**src/rtl/evo_circuit_evaluator.sv**
```systemverilog
// Reconfigurable gate-array evaluator: serial genome, registered gates, exhaustive input sweep and scoring.
// Optional OSC_DETECT_EN: flags vectors whose output moves between the last settle cycle and sample.
module evo_gate (
  input  logic [2:0] func,
  input  logic       a,
  input  logic       b,
  output logic       y
);
  always_comb begin
    y = a;
    case (func)
      3'd0: y = a & b;
      3'd1: y = a | b;
      3'd2: y = ~(a & b);
      3'd3: y = ~(a | b);
      3'd4: y = a ^ b;
      3'd5: y = ~(a ^ b);
      3'd6: y = ~a;
      default: y = a;
    endcase
  end
endmodule

module evo_circuit_evaluator #(
  parameter int NUM_INPUTS    = 4,
  parameter int NUM_GATES     = 7,
  parameter int SETTLE_CYCLES = 4,
  localparam int SEL_W    = $clog2(NUM_INPUTS + NUM_GATES),
  localparam int GENE_W   = 3 + 2 * SEL_W,
  localparam int GENOME_W = NUM_GATES * GENE_W + SEL_W,
  localparam int TT_W     = 2 ** NUM_INPUTS
) (
  input  logic                  clk,
  input  logic                  rst_n,
  input  logic                  cfg_bit,
  input  logic                  cfg_valid,
  output logic                  cfg_ready,
  input  logic                  start,
  input  logic [TT_W-1:0]       target,
  output logic                  busy,
  output logic                  done,
  output logic [NUM_INPUTS:0]   fitness,
  output logic [TT_W-1:0]       truth_table,
  output logic [NUM_INPUTS:0]   unstable_cnt
);
  localparam int NSRC = 2 ** SEL_W;
  localparam int SCW  = $clog2(SETTLE_CYCLES + 1);

  typedef enum logic [2:0] {IDLE, APPLY, SETTLE, SAMPLE, DONE} state_t;
  state_t state;

  logic [GENOME_W-1:0]   genome;
  logic [NUM_GATES-1:0]  w, w_nxt;
  logic [NUM_INPUTS-1:0] vec;
  logic [SCW-1:0]        scnt;
  logic [NSRC-1:0]       srcv;
  logic                  out, stable, score;

  // Source space: inputs, then gate flops, then constant zero for out-of-range selects.
  always_comb begin
    srcv = '0;
    srcv[NUM_INPUTS-1:0] = vec;
    srcv[NUM_INPUTS +: NUM_GATES] = w;
  end

  for (genvar gi = 0; gi < NUM_GATES; gi++) begin : g_gate
    logic [GENE_W-1:0] gene;
    assign gene = genome[gi*GENE_W +: GENE_W];
    evo_gate u_gate (
      .func (gene[GENE_W-1 -: 3]),
      .a    (srcv[gene[2*SEL_W-1 -: SEL_W]]),
      .b    (srcv[gene[SEL_W-1:0]]),
      .y    (w_nxt[gi])
    );
  end

  assign out = srcv[genome[GENOME_W-1 -: SEL_W]];

`ifdef OSC_DETECT_EN
  logic                prev_out;
  logic [NUM_INPUTS:0] unst_q;
  assign stable       = (out == prev_out);
  assign unstable_cnt = unst_q;
  always_ff @(posedge clk) begin
    if (!rst_n) begin
      prev_out <= 1'b0;
      unst_q   <= '0;
    end else begin
      prev_out <= out;
      if (state == IDLE && start && !cfg_valid) unst_q <= '0;
      else if (state == SAMPLE && !stable)      unst_q <= unst_q + 1'b1;
    end
  end
`else
  assign stable       = 1'b1;
  assign unstable_cnt = '0;
`endif

  assign score = stable && (out == target[vec]);

  always_ff @(posedge clk) begin
    if (!rst_n) begin
      state       <= IDLE;
      genome      <= '0;
      w           <= '0;
      vec         <= '0;
      scnt        <= '0;
      fitness     <= '0;
      truth_table <= '0;
      busy        <= 1'b0;
      done        <= 1'b0;
      cfg_ready   <= 1'b1;
    end else begin
      done <= 1'b0;
      if (state != IDLE) w <= w_nxt;
      case (state)
        IDLE: begin
          if (cfg_valid) begin
            genome <= {cfg_bit, genome[GENOME_W-1:1]};
          end else if (start) begin
            w           <= '0;
            vec         <= '0;
            fitness     <= '0;
            truth_table <= '0;
            busy        <= 1'b1;
            cfg_ready   <= 1'b0;
            state       <= APPLY;
          end
        end
        APPLY: begin
          scnt  <= '0;
          state <= SETTLE;
        end
        SETTLE: begin
          if (scnt == SCW'(SETTLE_CYCLES - 1)) state <= SAMPLE;
          else scnt <= scnt + 1'b1;
        end
        SAMPLE: begin
          truth_table[vec] <= out;
          if (score) fitness <= fitness + 1'b1;
          if (&vec) begin
            state <= DONE;
          end else begin
            vec   <= vec + 1'b1;
            state <= APPLY;
          end
        end
        DONE: begin
          done      <= 1'b1;
          busy      <= 1'b0;
          cfg_ready <= 1'b1;
          state     <= IDLE;
        end
        default: state <= IDLE;
      endcase
    end
  end
endmodule
```
**config.mk**
```make
export PLATFORM = ihp-sg13g2
export DESIGN_NAME = evo_circuit_evaluator
export DESIGN_NICKNAME = d
export VERILOG_FILES = /design/src/rtl/evo_circuit_evaluator.sv
export SDC_FILE = /design/constraint.sdc
export NUM_CORES = 1
export LEC_CHECK = 0
export ABC_AREA = 1
export BUFFER_PORTS_ARGS = -buffer_cell sg13g2_buf_2
export CAP_MARGIN = 10
export CORE_ASPECT_RATIO = 0.8
export CORE_MARGIN = 17
export CORE_UTILIZATION = 25
export DETAILED_ROUTE_END_ITERATION = 8
export GPL_TIMING_DRIVEN = 0
export PLACE_DENSITY = 0.47
export SYNTH_ARGS = -nofsm -noshare
export SYNTH_HDL_FRONTEND = slang
export SYNTH_HIERARCHICAL = 1
export SYNTH_SLANG_ARGS = --single-unit
export TNS_END_PERCENT = 100
```
**constraint.sdc**
```tcl
create_clock -name clk -period 3.9 [get_ports clk]
set_input_delay 1.17 -clock clk [delete_from_list [all_inputs] [get_ports clk]]
set_output_delay 1.17 -clock clk [all_outputs]
set_load 0.01 [all_outputs]
```
==> results.cfg, run 1 <==
[detailed_routing]
route.metal3.wl_um = 17100
via_per_inst = 5.67
wl_metal4_um = 837
post-route-drc-count = 0
firstDrtPassIters = 4
wl_metal2_um = 16500
ant_nets = 0
wl_um = 34500
route.top_layer_used = Metal5
wl_per_cell_um = 25.4
drt_iter0_markers = 432
dr_total_vias = 7700

[grt]
antenna_found_initial = 0
first_global_vias = 7798
grtUsageTotal = 0.0618
grt_max_degree = 17
overflow = 0
grt_pass1_wl_um = 52500

[clock_network]
hold_buffers = 0
htree_num_levels = 5
cts_root_buf = buf_8
cts_buffers = 49
cts_resized = 0
cts_tree = done
insertion_delay_ns = 0.38
cts_setup_buffers = 0
cts.sinks = 122
clkTransAtPathRegs_ns = 0.02
clk_path_buf_depth = 3

[job]
cap_violations = 0

[sta]
post-route-min-period_ns = 2.37
fmax_ghz = 0.423
slew_headroom = 0.867
drv_fanout = 1
setup_viol = 0
worst_pin_slew_ns = 0.335
tns_ns = 0
hold_viol = 0
slew_viol_final = 0
worst_clock_skew_ns = 0.00539
rsz0062_at_grt = false
finalCritPeriodShare = 0.606

[synthesis]
ys_seq_area_frac = 0.427
yosysWarningCount = 10
ys_seq_elements = 122
syn_avg_cell_area_um2 = 13.0
synth.distinct_cells = 29
synth.area.top_cells = dfrbpq_1 (43%), o21ai_1 (12%), a21oi_1 (11%), nand3_1 (7.1%), nand2_1 (6.2%)
yosysTopAreaCellShare = 0.427
syn_area_um2 = 14000
syn_inst = 1082
ys.flop_type = dfrbpq_1
synth_top_area_cell = dfrbpq_1

[pwr]
pwr-share-comb = 0.170
power.share.sequential = 0.441
ir_drop_uv = 5530
p_per_area_nw_per_um2 = 258
sw_frac_of_total = 0.242
p_leak_nw = 2430
intPower_mw = 3.37
power_frac_clock = 0.389
p_sw_mw = 1.08

[floorplanning]
tap_cells = 0
core_area_um2 = 54900
die_area_um2 = 73400
fp.dieW_um = 299
io_pins = 50
start_util = 0.255
rows = 55
die_h_um = 246

[outcome]
violations = fanout limit
status = finished with violations

[setup_path]
cp.arrival_ns = 2.61
crit_type = in -> reg
r2r_cells = 15
critPathCaptureType = flop
cp_max_fo = 8
crit_required_ns = 4.14
start_kind = primary input

[cells_and_area]
regArea_um2 = 5980
n_fill_cell = 3731
fin_nets = 1374
most-common-layout-cells = o21ai_1 (178), a21oi_1 (172), inv_1 (148), dfrbpq_1 (122), tiehi (122)
layout_commonest_cell = o21ai_1
multi_input_area_um2 = 6500
syn_to_final_growth_pct = 22.9
finalCoreUtilization = 0.314
n_antenna_cell = 0
drive_above_1_share = 0.123

[placement]
hpwl_um = 26200
globalplace.congestion = 0.443
io_buffers = 44

[hold_path]
hold_depth = 2
min_path_type = reg -> reg
cell type report:
cell class	count	share of cell area
buffer	74	0.0373
clock buffer	49	0.0873
clock inverter	6	0.00190
inverter	153	0.0508
multi-input combinational	731	0.378
sequential	122	0.347
tie	127	0.0535
timing repair buffer	95	0.0447
cell usage after synthesis (2+ instances only):
library cell / count
inv_2: 7
nand2_1: 120
inv_1: 142
nand3_1: 109
buf_4: 4
nand2b_2: 7
nand4_1: 3
a21oi_1: 172
nor3_1: 8
dfrbpq_1: 122
a21oi_2: 2
nor2b_2: 7
nand2_2: 23
nand3b_1: 7
inv_4: 3
buf_8: 2
o21ai_1: 178
nor2b_1: 8
buf_1: 64
nor2_1: 58
a22oi_1: 13
nor2_2: 14
buf_2: 3
per-stage QoR:
step	instance area, um2	setup WS [ns]	instances	hold WS (ns)	power [mW]
final	17200	1.54	1357	0.277	4.45
after CTS	17200	1.58	1357	0.285	4.47
after global routing	17200	1.46	1357	0.301	4.64
after floorplan	14900	1.85	1207	0.255	2.49
after global placement	15300	1.47	1251	0.272	2.69
after detailed placement	15700	1.17	1302	0.279	2.73
path summary, 6_finish.rpt:
path                        start                 endpoint  slack (ns)
max                     cfg_valid  genome[79]$_SDFFE_PN0P_        1.54
min          scnt[2]$_SDFFE_PN0P_     scnt[2]$_SDFFE_PN0P_        0.28
max reg2reg   vec[0]$_SDFFE_PN0P_          w[6]$_SDFF_PN0_        1.93
min reg2reg  scnt[2]$_SDFFE_PN0P_     scnt[2]$_SDFFE_PN0P_        0.28
power groups by stage:
stage / combinational, mW / clock [mW] / sequential, mW
floorplan: 0.535 / 0 / 1.95
global placement: 0.720 / 0 / 1.97
detailed placement: 0.754 / 0 / 1.97
CTS: 0.758 / 1.75 / 1.96
global route: 0.855 / 1.81 / 1.98
finish: 0.756 / 1.73 / 1.96
flip-flops by register name (all words and copies together) (netlist names):
name and count:
genome 81, state 3, truth_table 16, busy 1, w 7, done 1
scnt 3, vec 4, fitness 5, cfg_ready 1
kinds of logic (layout without fill, tap and decap cells):
kind of cell           after synthesis  in the layout  synth area share
AND/OR/NAND/NOR                    366            366             0.225
AO/OA/AOI/OAI                      365            365             0.239
buffers and inverters              227            377             0.108
flip-flops                         122            122             0.427
other                                2            127           0.00104
worst max-delay path: stages:
cell and delay (ns):
buf_2 0.07, nand2_1 0.04, buf_1 0.11, buf_1 0.24
buf_1 0.18, buf_1 0.28, buf_1 0.18, buf_1 0.20
a21oi_1 0.13
metal layers:
layer / vias up / track usage
Metal5: - / 0
Metal4: 4 / 0.00202
Metal3: 137 / 0.114
Metal2: 3443 / 0.133
Metal1: 4116 / -
(Power assumes the default switching activity.)
==> run 2, diff against run 1 <==
--- a/config.mk
+++ b/config.mk
@@ -13,7 +13,7 @@
 export CORE_UTILIZATION = 25
 export DETAILED_ROUTE_END_ITERATION = 8
 export GPL_TIMING_DRIVEN = 0
-export PLACE_DENSITY = 0.47
+export PLACE_DENSITY = 0.48
 export SYNTH_ARGS = -nofsm -noshare
 export SYNTH_HDL_FRONTEND = slang
 export SYNTH_HIERARCHICAL = 1
==> constraint.sdc (replaced) <==
create_clock -name clk -period 2.1 [get_ports clk]
set_input_delay 0.63 -clock clk [delete_from_list [all_inputs] [get_ports clk]]
set_output_delay 0.63 -clock clk [all_outputs]
set_load 0.01 [all_outputs]
==> results.cfg, run 2 (same netlist as run 1, synthesis figures left out) <==
[outcome]
status = finished with violations
violations = fanout limit

[sta]
slew_headroom = 0.832
post-route-min-period_ns = 1.89
setup_viol = 0
rsz0062_at_grt = false
worst_pin_slew_ns = 0.422
fmax_ghz = 0.529
finalCritPeriodShare = 0.900
slew_viol_final = 0
hold_viol = 0
setup_slack_ns = 0.211
worst_clock_skew_ns = 0.00854
drv_fanout = 1

[placement]
place_ws_ns = -0.0566
place_area_um2 = 15700
globalplace.congestion = 0.443
hpwl_um = 26300
dp.cells = 1302
io_buffers = 44

[floorplanning]
die_area_um2 = 73400
die_h_um = 246
io_pins = 50
core_area_um2 = 54900
fp.dieW_um = 299
start_util = 0.255
tap_cells = 0
rows = 55

[setup_path]
r2r_end = w[5]$_SDFF_PN0_
cp_max_fo = 8
r2r_start = vec[2]$_SDFFE_PN0P_
crit_required_ns = 2.34
crit_type = reg -> reg
critPathCaptureType = flop
cp.arrival_ns = 2.13
r2r_cells = 16
start_kind = flop
timing.reg2reg.setup_slack_ns = 0.21

[hold_path]
min_path_type = reg -> reg
hold_depth = 2
hp-start = scnt[2]$_SDFFE_PN0P_
min_to = scnt[2]$_SDFFE_PN0P_

[job]
cap_violations = 0

[grt]
antenna_found_initial = 0
overflow = 0
grt_pass1_wl_um = 53100
grtUsageTotal = 0.0625
grt_max_degree = 17
first_global_vias = 7837

[cells_and_area]
layout_commonest_cell = o21ai_1
fin_nets = 1374
final_cell_area_um2 = 17200
largest-register = genome
finalNonFillerCells = 1357
most-common-layout-cells = o21ai_1 (178), a21oi_1 (172), inv_1 (148), dfrbpq_1 (122), tiehi (122)
syn_to_final_growth_pct = 23.0
reg.largest.list = genome x81, truth_table x16, w x7
n_antenna_cell = 0
drive_above_1_share = 0.126
largest_register_ffs = 81

[detailed_routing]
dr_total_vias = 7802
post-route-drc-count = 0
wl_per_cell_um = 25.4
ant_nets = 0
firstDrtPassIters = 4
via_per_inst = 5.75
drt_iter0_markers = 508
wl_um = 34500

[clock_network]
htree_num_levels = 5
cts_buffers = 49
hold_buffers = 0
cts_root_buf = buf_8
clk_path_buf_depth = 3
insertion_delay_ns = 0.38
clkTransAtPathRegs_ns = 0.02
cts.sinks = 122
cts_tree = done

[pwr]
p_per_area_nw_per_um2 = 480
ir_drop_uv = 11900
p_leak_nw = 2420
==> run 2: what timing repair did <==
action	4_1_cts	5_1_grt
endpoints found under the setup margin	0	6
resized for setup	0	4
setup buffers	0	0
==> run 2: per-layer routing <==
layer,GRT usage,part of all wire,routed length [um]
Metal3,0.115,0.50,17200
Metal2,0.136,0.48,16500
Metal5,0,0,0
Metal4,0.000231,0.023,797
==> run 2: metrics by stage <==
| step | util | TNS (ns) | hold WS [ns] | total power, mW |
|---|---|---|---|---|
| after floorplan | - | 0 | 0.255 | 4.62 |
| after global placement | 0.279 | 0 | 0.275 | 5.00 |
| after detailed placement | 0.286 | -1.06 | 0.271 | 5.07 |
| after CTS | 0.314 | 0 | 0.279 | 8.30 |
| after global routing | 0.314 | 0 | 0.304 | 8.65 |
| final | 0.314 | 0 | 0.279 | 8.27 |
==> run 2: how the worst max path moves through the flow <==
stage / start / end / slack, ns / cells past startpoint
after floorplan: target[15] / fitness[0]$_SDFFE_PN0P_ / 0.59 / 14
after global placement: cfg_valid / genome[0]$_SDFFE_PN0P_ / 0.23 / 6
after detailed placement: cfg_valid / genome[0]$_SDFFE_PN0P_ / -0.06 / 9
after CTS: vec[0]$_SDFFE_PN0P_ / w[4]$_SDFF_PN0_ / 0.04 / 14
after global routing: w[0]$_SDFF_PN0_ / w[5]$_SDFF_PN0_ / 0.02 / 14
final: vec[2]$_SDFFE_PN0P_ / w[5]$_SDFF_PN0_ / 0.21 / 16
==> run 2: critical path, stage by stage, from the launching register on <==
cell and delay (ns):
dfrbpq_1 0.17, buf_4 0.09, buf_1 0.24, buf_1 0.25, buf_2 0.22, o21ai_1 0.10, nand3_1 0.06, nand3_1 0.08
nand2_1 0.10, inv_1 0.05, nand2_1 0.06, nand2_1 0.05, nand2_1 0.04, nand3_1 0.07, nand2_1 0.05, a22oi_1 0.07
nor2_1 0.08
==> run 2: where the power goes <==
| group | switching, mW | internal, mW |
|---|---|---|
| Sequential | 0.148 | 3.50 |
| Combinational | 0.929 | 0.487 |
| Clock | 0.937 | 2.26 |
==> run 2: cell type report <==
cell class              count  area, um2
plain buffers              74        642
clock buffers              49       1500
clock inverters             6       32.7
fillers                  3739      37700
inverters                 153        875
multi-input cells         731       6500
flip-flops and latches    122       5980
tie cells                 127        922
repair buffers             95        777
